==> src/rtl/ws281x_pkg.sv <==
// ws281x_pkg
// Shared types and widths for the WS281x frame sequencer.
//   - ws281x_state_t : sequencer state encoding
//   - TCNT_W         : width of the per-bit high/period timing counts
//   - LATCH_W        : width of the latch/reset gap count
// Optional feature macro: WS281X_LATCH_EN (adds the LATCH state).
package ws281x_pkg;

    localparam int TCNT_W  = 8;
    localparam int LATCH_W = 16;

`ifdef WS281X_LATCH_EN
    typedef enum logic [2:0] {
        ST_IDLE  = 3'd0,
        ST_FETCH = 3'd1,
        ST_WAIT  = 3'd2,
        ST_SEND  = 3'd3,
        ST_LATCH = 3'd4,
        ST_DONE  = 3'd5
    } ws281x_state_t;
`else
    typedef enum logic [2:0] {
        ST_IDLE  = 3'd0,
        ST_FETCH = 3'd1,
        ST_WAIT  = 3'd2,
        ST_SEND  = 3'd3,
        ST_DONE  = 3'd5
    } ws281x_state_t;
`endif

endpackage : ws281x_pkg

==> src/rtl/ws281x_bit_gen.sv <==
// ws281x_bit_gen
// Per-bit waveform timer. A bit_start_in strobe arms the timer for the next
// cycle: the high/period counts for the selected bit value are captured and the
// counter runs 0..period. The line is high while the counter is <= high count,
// so a high count at or above the period produces an all-high bit. A period
// count of 0 is promoted to 1 so every bit lasts at least two cycles.
//
// Ports
//   clk_in, rst_n_in   clock, asynchronous active-low reset
//   bit_start_in       arm a new bit starting next cycle
//   bit_val_in         value of that bit (selects t0*/t1* counts)
//   t0h_cnt_in ...     high cycles-1 / period cycles-1 for '0' and '1' bits
//   bit_out            LED data line
//   last_out           high in the final cycle of the current bit
module ws281x_bit_gen
    import ws281x_pkg::*;
(
    input  logic              clk_in,
    input  logic              rst_n_in,
    input  logic              bit_start_in,
    input  logic              bit_val_in,
    input  logic [TCNT_W-1:0] t0h_cnt_in,
    input  logic [TCNT_W-1:0] t0s_cnt_in,
    input  logic [TCNT_W-1:0] t1h_cnt_in,
    input  logic [TCNT_W-1:0] t1s_cnt_in,
    output logic              bit_out,
    output logic              last_out
);

    logic              active_q;
    logic [TCNT_W-1:0] cnt_q;
    logic [TCNT_W-1:0] th_q;
    logic [TCNT_W-1:0] ts_q;

    logic [TCNT_W-1:0] sel_h;
    logic [TCNT_W-1:0] sel_s;
    logic [TCNT_W-1:0] sel_s_eff;

    assign sel_h     = bit_val_in ? t1h_cnt_in : t0h_cnt_in;
    assign sel_s     = bit_val_in ? t1s_cnt_in : t0s_cnt_in;
    assign sel_s_eff = (sel_s == '0) ? TCNT_W'(1) : sel_s;

    assign last_out = active_q && (cnt_q == ts_q);
    assign bit_out  = active_q && (cnt_q <= th_q);

    // A new start wins over the terminal count so consecutive bits abut.
    always_ff @(posedge clk_in or negedge rst_n_in) begin
        if (!rst_n_in) begin
            active_q <= 1'b0;
            cnt_q    <= '0;
            th_q     <= '0;
            ts_q     <= '0;
        end else if (bit_start_in) begin
            active_q <= 1'b1;
            cnt_q    <= '0;
            th_q     <= sel_h;
            ts_q     <= sel_s_eff;
        end else if (last_out) begin
            active_q <= 1'b0;
        end else if (active_q) begin
            cnt_q <= cnt_q + TCNT_W'(1);
        end
    end

endmodule : ws281x_bit_gen

==> src/rtl/ws281x_ctrl.sv <==
// ws281x_ctrl
// Frame sequencer for the WS281x output channel. A start strobe in IDLE reads
// byte_cnt_in bytes from the frame buffer RAM and shifts each out MSB-first
// through ws281x_bit_gen. The next byte is fetched during the last bit of the
// current one so the stream has no gaps. With WS281X_LATCH_EN defined, the
// line is then held low for rst_cnt_in+1 cycles before the done pulse.
//
// Ports
//   clk_in, rst_n_in       clock, asynchronous active-low reset
//   start_in               frame start, only sampled in IDLE
//   byte_cnt_in            frame length in bytes, latched at start
//   t0h/t0s/t1h/t1s_cnt_in bit timing counts (high-1 / period-1)
//   rst_cnt_in             latch gap cycles-1 (WS281X_LATCH_EN only)
//   rd_en_out, rd_addr_out RAM read strobe / address
//   rd_data_in             RAM data, valid the cycle after rd_en_out
//   bit_out                LED data line
//   busy_out               frame in progress
//   done_out               one-cycle frame-complete pulse
//
// state | meaning
// ------+-------------------------------------------------------------
// IDLE  | waiting for start_in
// FETCH | read strobe for byte 0
// WAIT  | byte 0 arrives; arm first bit
// SEND  | shifting bits; prefetch next byte during bit 7
// LATCH | line held low for the latch gap (WS281X_LATCH_EN only)
// DONE  | done_out pulse, back to IDLE
module ws281x_ctrl
    import ws281x_pkg::*;
#(
    parameter int BYTE_CNT_WIDTH = 10
) (
    input  logic                      clk_in,
    input  logic                      rst_n_in,
    input  logic                      start_in,
    input  logic [BYTE_CNT_WIDTH-1:0] byte_cnt_in,
    input  logic [TCNT_W-1:0]         t0h_cnt_in,
    input  logic [TCNT_W-1:0]         t0s_cnt_in,
    input  logic [TCNT_W-1:0]         t1h_cnt_in,
    input  logic [TCNT_W-1:0]         t1s_cnt_in,
`ifdef WS281X_LATCH_EN
    input  logic [LATCH_W-1:0]        rst_cnt_in,
`endif
    output logic                      rd_en_out,
    output logic [BYTE_CNT_WIDTH-1:0] rd_addr_out,
    input  logic [7:0]                rd_data_in,
    output logic                      bit_out,
    output logic                      busy_out,
    output logic                      done_out
);

    ws281x_state_t             state_q;
    logic [BYTE_CNT_WIDTH-1:0] byte_cnt_q;
    logic [BYTE_CNT_WIDTH-1:0] byte_idx_q;
    logic [BYTE_CNT_WIDTH-1:0] byte_nxt_idx;
    logic [2:0]                bit_num_q;
    logic [6:0]                sh_q;
    logic [7:0]                nxt_q;
    logic                      pf_pend_q;
    logic                      first_q;
`ifdef WS281X_LATCH_EN
    logic [LATCH_W-1:0]        latch_cnt_q;
`endif

    logic       more_bytes;
    logic       prefetch;
    logic [7:0] next_byte;
    logic       bit_start;
    logic       bit_val;
    logic       bit_last;

    // byte_idx_q < byte_cnt_q <= 2^W-1, so the increment cannot wrap.
    assign byte_nxt_idx = byte_idx_q + BYTE_CNT_WIDTH'(1);
    assign more_bytes   = byte_nxt_idx < byte_cnt_q;

    // first_q marks the first cycle of each bit; bit_num 7 is the LSB.
    assign prefetch = (state_q == ST_SEND) && first_q && (bit_num_q == 3'd7) && more_bytes;

    assign rd_en_out   = (state_q == ST_FETCH) || prefetch;
    assign rd_addr_out = prefetch ? byte_nxt_idx : '0;

    // With a two-cycle LSB the prefetched data is still on the RAM bus when
    // the bit ends, so bypass the next-byte register in that case.
    assign next_byte = pf_pend_q ? rd_data_in : nxt_q;

    assign busy_out = (state_q != ST_IDLE);
    assign done_out = (state_q == ST_DONE);

    always_comb begin
        bit_start = 1'b0;
        bit_val   = 1'b0;
        if (state_q == ST_WAIT) begin
            bit_start = 1'b1;
            bit_val   = rd_data_in[7];
        end else if ((state_q == ST_SEND) && bit_last) begin
            if (bit_num_q != 3'd7) begin
                bit_start = 1'b1;
                bit_val   = sh_q[6];
            end else if (more_bytes) begin
                bit_start = 1'b1;
                bit_val   = next_byte[7];
            end
        end
    end

    ws281x_bit_gen u_bit_gen (
        .clk_in       (clk_in),
        .rst_n_in     (rst_n_in),
        .bit_start_in (bit_start),
        .bit_val_in   (bit_val),
        .t0h_cnt_in   (t0h_cnt_in),
        .t0s_cnt_in   (t0s_cnt_in),
        .t1h_cnt_in   (t1h_cnt_in),
        .t1s_cnt_in   (t1s_cnt_in),
        .bit_out      (bit_out),
        .last_out     (bit_last)
    );

    always_ff @(posedge clk_in or negedge rst_n_in) begin
        if (!rst_n_in) begin
            state_q     <= ST_IDLE;
            byte_cnt_q  <= '0;
            byte_idx_q  <= '0;
            bit_num_q   <= '0;
            sh_q        <= '0;
            nxt_q       <= '0;
            pf_pend_q   <= 1'b0;
            first_q     <= 1'b0;
`ifdef WS281X_LATCH_EN
            latch_cnt_q <= '0;
`endif
        end else begin
            first_q   <= bit_start;
            pf_pend_q <= prefetch;
            if (pf_pend_q) begin
                nxt_q <= rd_data_in;
            end

            case (state_q)
                ST_IDLE: begin
                    if (start_in) begin
                        byte_cnt_q <= byte_cnt_in;
                        byte_idx_q <= '0;
                        if (byte_cnt_in != '0) begin
                            state_q <= ST_FETCH;
                        end else begin
`ifdef WS281X_LATCH_EN
                            latch_cnt_q <= rst_cnt_in;
                            state_q     <= ST_LATCH;
`else
                            state_q     <= ST_DONE;
`endif
                        end
                    end
                end

                ST_FETCH: begin
                    state_q <= ST_WAIT;
                end

                ST_WAIT: begin
                    sh_q      <= rd_data_in[6:0];
                    bit_num_q <= '0;
                    state_q   <= ST_SEND;
                end

                ST_SEND: begin
                    if (bit_last) begin
                        if (bit_num_q != 3'd7) begin
                            sh_q      <= {sh_q[5:0], 1'b0};
                            bit_num_q <= bit_num_q + 3'd1;
                        end else if (more_bytes) begin
                            sh_q       <= next_byte[6:0];
                            bit_num_q  <= '0;
                            byte_idx_q <= byte_nxt_idx;
                        end else begin
`ifdef WS281X_LATCH_EN
                            latch_cnt_q <= rst_cnt_in;
                            state_q     <= ST_LATCH;
`else
                            state_q     <= ST_DONE;
`endif
                        end
                    end
                end

`ifdef WS281X_LATCH_EN
                ST_LATCH: begin
                    if (latch_cnt_q == '0) begin
                        state_q <= ST_DONE;
                    end else begin
                        latch_cnt_q <= latch_cnt_q - LATCH_W'(1);
                    end
                end
`endif

                ST_DONE: begin
                    state_q <= ST_IDLE;
                end

                default: begin
                    state_q <= ST_IDLE;
                end
            endcase
        end
    end

endmodule : ws281x_ctrl

==> config.mk <==
export PLATFORM = ihp-sg13g2
export DESIGN_NAME = ws281x_ctrl
export DESIGN_NICKNAME = d
export VERILOG_FILES = /design/src/rtl/ws281x_pkg.sv /design/src/rtl/ws281x_bit_gen.sv /design/src/rtl/ws281x_ctrl.sv
export SDC_FILE = /design/constraint.sdc
export NUM_CORES = 1
export LEC_CHECK = 0
export BUFFER_PORTS_ARGS = -buffer_cell sg13g2_buf_1
export CAP_MARGIN = 20
export CORE_ASPECT_RATIO = 1.4
export CORE_MARGIN = 22
export CORE_UTILIZATION = 50
export DETAILED_ROUTE_END_ITERATION = 10
export PLACE_DENSITY = 0.75
export SYNTH_ARGS = -nofsm -noshare
export SYNTH_HDL_FRONTEND = slang
export SYNTH_SLANG_ARGS = --single-unit
==> constraint.sdc <==
create_clock -name clk_in -period 1.7 [get_ports clk_in]
set_input_delay 0.34 -clock clk_in [delete_from_list [all_inputs] [get_ports clk_in]]
set_output_delay 0.34 -clock clk_in [all_outputs]
set_load 0.005 [all_outputs]
==> metrics, run 1 <==
routed via count=4440; slowest cell on the critical path=dfrbpq_2; I/O pins=67; count leader, synth=dfrbpq_1; final worst setup slack=-521.5 ps; clock skew=10.58 ps; critical path type=flip-flop to output pin; largest net degree at the start of global routing=17; largest area contributor in the netlist=dfrbpq_1; RSZ-0062 raised after global routing=yes; first-pass detailed-route iteration total=5; global-route wire length before repair=27370 um; DR WL Metal3=6260 um; clk sinks=68; grt total ovfl=0; Worst VDD drop=53620 uV; Clock Pin Slew Worst Setup and Hold Paths=30 ps; Max stage delay on crit path=200 ps; Arr. time, crit path=1880 ps; Metal4 WL post-DR=1364 um; setup TNS=-12500 ps; die height=194.2 um; number of global-route vias before repair=4245; status=finished, violations left; Seq/Total Area, Yosys=41.33%; most area-consuming cells after synthesis=dfrbpq_1 41%, nand2_1 5.3%, mux2_1 5.2%, nand3_1 4.8%, o21ai_1 4.4%; Routed WL per cell=24.00 um; CTS tree=built; Tmin final=2221 ps; Synth Net Count=587; Least-Margin Pin Slew=357.2 ps; drt first-iter violations=369; drt total wl=17470 um; Gate Count Post-Synth=534; die area=29390 um2; failing checks=max-fanout violations, negative setup slack; Die W=151.3 um; Power per Cell Area=995.7 nW/um2; H-tree Lvls=4; Residual DRC=0; Buf+Inv Stages, Crit Path=5; row cnt=39; Synth Cell Area=8060 um2; Worst-Skew Late Latency=300 ps; DP Worst Slack=-286.0 ps; period utilisation layout=130.7%; Total GRT Usage=8.209%; initial antenna violation count=0; Commonest cells post-synth=68 x dfrbpq_1, 59 x nand2_1, 44 x nor2_1; WP data required=1360 ps; Max Cap Viol=0; Initial Utilization=51.08%; HPWL after DPL=13460 um; Max Root-Sink Buffers=2; Syn. warnings=1; max-fanout violation count=1; Rel. slew slack=85.76%; crit start category=flip-flop; layout net count=771; tap cell count=0; post-route ant nets=0; Yosys top cell area share=41.33%; Post-CTS Hold Buffers=0; Top Family by Delay on Critical Path=buffers and inverters; Final Slew Violations=0; Fmax=450.2 MHz; total CTS buffers=17; CP Capture Type=output pin; # diodes=0; Final Hold Viols=0; area delta synth->final=29.94%; Mapped Avg Cell Area=15.09 um2; CTS Root Cell=buf_8; Metal2 wire length=9830 um; Synth Register Bits=68; fraction of layout cells with a size suffix above 1=18.13%; Leak=0.4238 uW; Port-buffer cells=66; Final Core Density=66.37%; vias per cell=6.099; Hold Path Class=input port to flip-flop; core region area=15780 um2; CP Max Fanout=6; Setup-failing EPs final=58; top_reg_cell synth=dfrbpq_1; crit-path cells=nand4_1 -> buf_8 -> nor3_2 -> mux2_1 -> a221oi_1 -> inv_1 -> a21oi_2 -> nand4_1 -> buf_2 -> buf_8 -> o21ai_1 -> buf_2; routability-driven placement congestion ratio=0.5634; Yosys cell types=36
==> report_power, final <==
part | internal, uW | total, uW | switching (uW)
sequential | 2770 | 3010 | 239
clock | 1430 | 1990 | 567
combinational | 2710 | 5420 | 2710
==> kinds of logic (layout without fill, tap and decap cells) <==
logic type                count (synthesis)  count (layout)  share of synthesized area (%)
and+or+nand+nor                         262             262                          28.86
AOI/OAI and AO/OA                        89              89                          10.89
DFF                                      68              68                          41.33
buffers and inverters                    67             261                          9.230
xor gates and xnor gates                 25              25                          4.503
muxes                                    23              23                          5.178
==> through the flow <==
step                      power [uW]  area, um2  instances  hold slack, ps
after floorplan                 5673       8063        534           261.6
after global placement          6968       9043        682           275.6
after detailed placement        7128       9043        682           278.2
after CTS                       9813      10210        724           208.9
after global routing           10980      10470        728           209.8
final                          10430      10470        728           226.1
==> flip-flops by register name (all words and copies together) (netlist names) <==
name	cells
u_bit_gen.cnt_q	8
byte_idx_q	10
pf_pend_q	1
u_bit_gen.active_q	1
state_q	3
nxt_q	8
u_bit_gen.ts_q	8
byte_cnt_q	10
sh_q	7
first_q	1
bit_num_q	3
u_bit_gen.th_q	8
==> cell type report <==
class	instances	area, um2
repair buffers	211	2034
inverters	21	127.0
clock inverters	12	65.32
multi-input cells	399	4155
clock buffers	17	749.3
fillers	738	5307
flip-flops and latches	68	3342
==> worst register-to-register path, stage by stage (launching register included) <==
cell and delay, ps:
dfrbpq_2 190, buf_1 70, and4_2 210, buf_2 110, nand2_2 60, a21o_1 130, a22oi_1 90, and4_2 220
buf_2 110, nand2_2 40, a221oi_1 190, buf_4 200, buf_8 100, nand2b_1 70, nand3_1 80
==> final timing paths <==
kind / start / endpoint / slack, ps / cells past startpoint
min reg2reg: sh_q[1] / sh_q[1] / 280 / 2
max reg2reg: byte_idx_q[0] / u_bit_gen.ts_q[6] / -310 / 14
min: t1h_cnt_in[3] / u_bit_gen.th_q[3] / 230 / 3
max in group asynchronous: rst_n_in / byte_idx_q[4] / 900 / 3
max: byte_idx_q[2] / rd_en_out / -520 / 12
min in group asynchronous: rst_n_in / nxt_q[2] / 310 / 1
==> routing by layer <==
layer	track usage [%]	part of all wire, %	up-vias
Metal2	24.11	56	1975
Metal4	0.4187	7.8	2
Metal5	0	0.10	-
Metal1	-	-	2251
Metal3	10.40	36	212
==> timing repair <==
action,in CTS,in global routing
cloned,0,0
pin swaps,45,20
endpoints found under the setup margin,60,61
setup buffers,13,7
gates resized for setup,53,43
==> cell usage in the layout, fill, tap and decap left out <==
cell type and n:
nand2b_1 33, nand4_1 7, nand2_2 18, or3_1 3
nor3_1 13, dfrbpq_2 6, nor3_2 5, inv_8 1
a21oi_1 27, a22oi_1 4, o21ai_1 39, nand3_1 43
a221oi_1 8, xor2_1 13, xnor2_1 12, inv_1 32
nor2_2 20, nor2b_1 10, nor2_1 35, nor4_2 1
and4_1 1, nand2_1 42, or4_1 4, buf_4 1
or2_1 2, mux2_1 23, a21oi_2 7, nor4_1 7
dfrbpq_1 62, buf_2 30, buf_1 157, a21o_2 1
and3_1 3, and4_2 2, buf_16 19, buf_8 21
a21o_1 3, nand3b_1 5, and2_1 8
Note: power is estimated with default switching activity, not from simulation.
==> run 2, diff against run 1 <==
--- a/config.mk
+++ b/config.mk
@@ -5,13 +5,12 @@
 export SDC_FILE = /design/constraint.sdc
 export NUM_CORES = 1
 export LEC_CHECK = 0
-export BUFFER_PORTS_ARGS = -buffer_cell sg13g2_buf_1
 export CAP_MARGIN = 20
 export CORE_ASPECT_RATIO = 1.4
 export CORE_MARGIN = 22
-export CORE_UTILIZATION = 50
+export CORE_UTILIZATION = 45
 export DETAILED_ROUTE_END_ITERATION = 10
-export PLACE_DENSITY = 0.75
+export DONT_BUFFER_PORTS = 1
 export SYNTH_ARGS = -nofsm -noshare
 export SYNTH_HDL_FRONTEND = slang
 export SYNTH_SLANG_ARGS = --single-unit
==> constraint.sdc (replaced) <==
create_clock -name clk_in -period 2 [get_ports clk_in]
set_input_delay 0.4 -clock clk_in [delete_from_list [all_inputs] [get_ports clk_in]]
set_output_delay 0.4 -clock clk_in [all_outputs]
set_load 0.005 [all_outputs]
==> run 2 against run 1 <==
  * Flip-flop and latch count unchanged
  * Routed wire length fell by 8.8%
  * Sequential share of layout area grew 4.8 points
  * Highest routed layer unchanged
  * Largest cell class unchanged
  * Design area down 13%
  * The flow still finishes with violations (max-fanout violations, negative setup slack)
  * Critical path type unchanged
==> metrics, run 2 (synthesis gave the netlist of run 1 again) <==
core region area=17480 um2 (+11%); Final Core Density=52.02% (-14 points); clk sinks=68 (unchanged); critical path type=flip-flop to output pin; Final Hold Viols=0 (unchanged); crit start category=flip-flop; max-fanout violation count=1 (unchanged); Total GRT Usage=6.935% (-1.3 points); Initial Utilization=46.10% (-5.0 points); number of global-route vias before repair=3848 (-9.4%); Max stage delay on crit path=220 ps (+20 ps); Post-CTS Hold Buffers=0 (unchanged); die area=31790 um2 (+8.2%); Fmax=476.1 MHz; fraction of layout cells with a size suffix above 1=13.30% (-4.8 points); Rel. slew slack=89.59% (+3.8 points); fillers=1005 (+36%); Clock Pin Slew Worst Setup and Hold Paths=30 ps (about the same); fin cells=594 (-18%); Max Root-Sink Buffers=2 (unchanged); RSZ-0062 raised after global routing=yes; Routed WL per cell=26.83 um (+12%); Max Cap Viol=0 (unchanged); Metal2 wire length=8454 um (-14%); I/O pins=67 (unchanged); most common cell after layout, fill and taps aside=dfrbpq_1; initial antenna violation count=0 (unchanged); drt first-iter violations=247 (-33%); first-pass detailed-route iteration total=4 (-1); area delta synth->final=12.83%; drt total wl=15940 um (-8.8%); Die W=157.1 um (+3.8%); H-tree Lvls=4 (unchanged); slowest cell on the critical path=and4_2; crit-path cells=nand4_1 -> buf_2 -> buf_8 -> nor2_2 -> nand2b_1 -> a22oi_1 -> and4_2 -> a21oi_2 -> nand4_1 -> buf_4 -> buf_8 -> o21ai_1; CTS tree=built; post-route ant nets=0 (unchanged); total CTS buffers=17 (unchanged); worst reg2reg setup slack=130 ps (+440 ps); most frequent cells in the layout=62 x dfrbpq_1, 55 x nand2_1, 48 x buf_1, 43 x nand3_1, 42 x nor2_1; DR WL Metal3=6449 um (+3.0%); CP Max Fanout=7 (+1); vias per cell=6.596 (+8.1%); Setup-failing EPs final=11 (-81%); CTS Root Cell=buf_8; Hold Path Class=input port to async pin; largest net degree at the start of global routing=69 (+52); Arr. time, crit path=1700 ps (-180 ps); HPWL after DPL=12120 um (-10%); CP Capture Type=output pin; die height=202.3 um (+4.2%); Final Slew Violations=0 (unchanged); tap cell count=0 (unchanged); global-route wire length before repair=24720 um (-9.7%); grt total ovfl=0 (unchanged); final worst setup slack=-100.5 ps (+421.0 ps); Residual DRC=0 (unchanged); clock skew=6.510 ps (-4.071 ps); WP data required=1600 ps (+240 ps); Port-buffer cells=0 (-100%); top flop regs=byte_cnt_q x10, byte_idx_q x10; layout net count=637 (-17%); # diodes=0 (unchanged); status=finished, violations left; routability-driven placement congestion ratio=0.5595 (-0.69%); failing checks=max-fanout violations, negative setup slack; row cnt=41 (+5.1%); Least-Margin Pin Slew=261.1 ps (-96.12 ps); Worst-Skew Late Latency=300 ps (about the same); routed via count=3918 (-12%); Tmin final=2100 ps; placed cells=552 (-19%); period utilisation layout=105.0%; Metal4 WL post-DR=1025 um (-25%)
-- run 2: critical path: cells and delay by family, from the launching register on --
family                 cells  cell delay [ps]
AO/OA/AOI/OAI              3              240
buffers and inverters      4              410
flip-flops                 1              210
AND/OR/NAND/NOR            5              550
-- run 2: metal layers --
layer	GRT usage, %	up-vias	share of wire, %
Metal5	0	-	0.038
Metal3	9.854	162	40
Metal1	-	1980	-
Metal4	0.2825	2	6.4
Metal2	18.53	1774	53
-- run 2: through the flow --
step,hold slack [ps],cell area (um2),TNS (ps),worst slack (ps)
finish,211.0,9094,-775.1,-100.5
global route,202.6,9094,-3170,-274.0
CTS,201.9,9001,-1225,-112.2
detailed placement,279.1,7983,-78.85,-21.91
global placement,274.6,7983,-126.8,-23.29
floorplan,261.6,8060,0,105.0
-- run 2: final cells by class --
type,instances,area (um2),share of cell area [%]
timing repair buffer,77,778.4,8.559
sequential,68,3342,36.75
multi-input combinational,399,4032,44.33
clock inverter,12,65.32,0.7183
clock buffer,17,749.3,8.240
inverter,21,127.0,1.397
-- run 2: worst paths after layout --
path / startpoint / to / cells after the start
min in group clk_in: start_in / state_q[2] / 2
hold reg to reg: sh_q[2] / sh_q[2] / 2
hold / removal: rst_n_in / nxt_q[3] / 0
setup / recovery: byte_idx_q[3] / rd_en_out / 12
max in group asynchronous: rst_n_in / byte_idx_q[8] / 0
setup reg to reg: byte_idx_q[3] / u_bit_gen.ts_q[0] / 14
-- run 2: timing repair --
action	CTS	global route
setup endpoints to repair	20	51
hold endpoints to repair	0	0
setup buffers	31	8
gates cloned	0	0
pin swaps	17	8
resized for setup	28	16
Power of run 2 is left out: the tool's default activity adds up to more than one toggle a clock period on the data nets, which glitch-free logic cannot reach.
==> run 3, diff against run 2 <==
==> constraint.sdc (replaced) <==
create_clock -name clk_in -period 2 [get_ports clk_in]
set_input_delay 0.5 -clock clk_in [delete_from_list [all_inputs] [get_ports clk_in]]
set_output_delay 0.5 -clock clk_in [all_outputs]
set_load 0.005 [all_outputs]
==> run 3 against run 2 <==
  * The run still ends with max-fanout violations, negative setup slack unresolved
  * Design area rose by 4.3%
  * Utilization rose by 2.2 points
  * Flip-flop and latch count did not move
  * Critical endpoint is now rd_addr_out[3]
  * Highest routed layer unchanged
==> metrics, run 3 (synthesis gave the netlist of run 1 again) <==
status=finished, violations left; failing checks=max-fanout violations, negative setup slack; Final Hold Viols=0 (unchanged); die height=202.3 um (unchanged); top flop regs=byte_cnt_q x10, byte_idx_q x10; Rel. slew slack=84.42% (-5.2 points); reg2reg end=u_bit_gen.th_q[1]; RSZ-0062 raised after global routing=yes; Placed Instance Area=8090 um2 (+1.3%); drt first-iter violations=235 (-4.9%); layout net count=670 (+5.2%); I/O pins=67 (unchanged); Fmax=428.6 MHz (-10%); Tmin final=2333 ps (+232.9 ps); Setup-failing EPs final=27 (+16); most frequent cells in the layout=75 x buf_1, 59 x dfrbpq_1, 54 x nand2_1, 43 x nand3_1, 41 x nor2_1; setup TNS=-4009 ps (-3234 ps); routability-driven placement congestion ratio=0.5529 (-1.2%); Max Root-Sink Buffers=2 (unchanged); Port-buffer cells=0 (unchanged); initial antenna violation count=0 (unchanged); Final Core Density=54.25% (+2.2 points); CTS Root Cell=buf_8; tap cell count=0 (unchanged); core region area=17480 um2 (unchanged); Final Slew Violations=0 (unchanged); Worst-Skew Late Latency=290 ps (about the same); row cnt=41 (unchanged); Reg2Reg Depth=16 (+2); Residual DRC=0 (unchanged); clock skew=6.827 ps (+0.3163 ps); CP Max Fanout=8 (+1); Metal4 WL post-DR=1196 um (+17%); Post-CTS Hold Buffers=0 (unchanged); largest net degree at the start of global routing=69 (unchanged); CP Capture Type=output pin; Clock Pin Slew Worst Setup and Hold Paths=30 ps (about the same); routed via count=4037 (+3.0%); Metal2 wire length=9035 um (+6.9%); area delta synth->final=17.67%; Arr. time, crit path=1830 ps (+130 ps); grt total ovfl=0 (unchanged); die area=31790 um2 (unchanged); worst reg2reg setup slack=-80 ps (-210 ps); Initial Utilization=46.10% (unchanged); final instance area=9484 um2 (+4.3%); Hold Path Class=flip-flop to flip-flop; max-fanout violation count=1 (unchanged); Hold Crit Depth=2; clk sinks=68 (unchanged); DP Worst Slack=-93.86 ps (-71.95 ps); first-pass detailed-route iteration total=4 (unchanged); CTS tree=built; HPWL after DPL=12180 um (+0.50%); drt total wl=16570 um (+4.0%); fraction of layout cells with a size suffix above 1=14.51% (+1.2 points); DR WL Metal3=6337 um (-1.7%); crit start category=flip-flop; post-route ant nets=0 (unchanged); critical path type=flip-flop to output pin; Total GRT Usage=7.129% (+0.19 points); hold path start=sh_q[1]; Least-Margin Pin Slew=390.7 ps (+129.6 ps); Max Cap Viol=0 (unchanged); H-tree Lvls=4 (unchanged); Routed WL per cell=26.43 um (-1.5%); Hold Path Sink=sh_q[1]; most common cell after layout, fill and taps aside=buf_1; vias per cell=6.439 (-2.4%); # diodes=0 (unchanged); fillers=983 (-2.2%); final worst setup slack=-333.4 ps (-232.9 ps); Die W=157.1 um (unchanged); WP data required=1500 ps (-100 ps); total CTS buffers=17 (unchanged); Top Layer Used=Metal5; global-route wire length before repair=25350 um (+2.5%); period utilisation layout=116.7% (+12 points); number of global-route vias before repair=3868 (+0.52%); R2R Path Start=byte_idx_q[2]
[run 3: repair_timing]
action | in CTS | in global routing
setup buffers | 40 | 6
gates cloned | 0 | 0
pin swaps | 18 | 18
resized for setup | 31 | 31
setup endpoints to repair | 22 | 56
[run 3: critical path, stage by stage, from the launching register on]
cell      delay, ps
dfrbpq_2        190
buf_8            80
buf_2           110
nand2b_2        130
o21ai_1         130
a221oi_1        120
a21oi_1         110
o21ai_1         120
a21oi_2         100
nand4_1         160
buf_4           140
buf_2            90
nor2_2           60
[run 3: metrics by stage]
stage / cells / hold WS, ps
2_1_floorplan: 534 / 261.6
3_3_place_gp: 564 / 274.7
4_1_cts: 632 / 287.7
3_5_place_dp: 564 / 279.3
5_1_grt: 627 / 305.6
6_report: 627 / 284.4
[run 3: layer usage]
layer   vias to the layer above  GRT usage, %
Metal5                        -             0
Metal3                      186         9.742
Metal4                        2        0.3531
Metal1                     2053             -
Metal2                     1796         19.48
[run 3: layout make-up]
class | instances | area [um2] | area share, %
Multi-Input combinational cell | 399 | 4044 | 42.64
Sequential cell | 68 | 3348 | 35.30
Timing Repair Buffer | 110 | 1150 | 12.13
Clock buffer | 17 | 749.3 | 7.901
Inverter | 21 | 127.0 | 1.339
Clock inverter | 12 | 65.32 | 0.6887
[run 3: worst max path at each step]
stage / start / to / slack, ps / cells after the start
floorplan: byte_idx_q[3] / rd_addr_out[2] / 5 / 11
global placement: byte_idx_q[2] / u_bit_gen.ts_q[2] / -3 / 14
detailed placement: byte_idx_q[3] / rd_addr_out[2] / -90 / 11
CTS: byte_idx_q[2] / rd_en_out / -300 / 12
global route: byte_idx_q[2] / rd_addr_out[3] / -450 / 12
finish: byte_idx_q[2] / rd_addr_out[3] / -330 / 12
Power of run 3 is left out for the same reason.
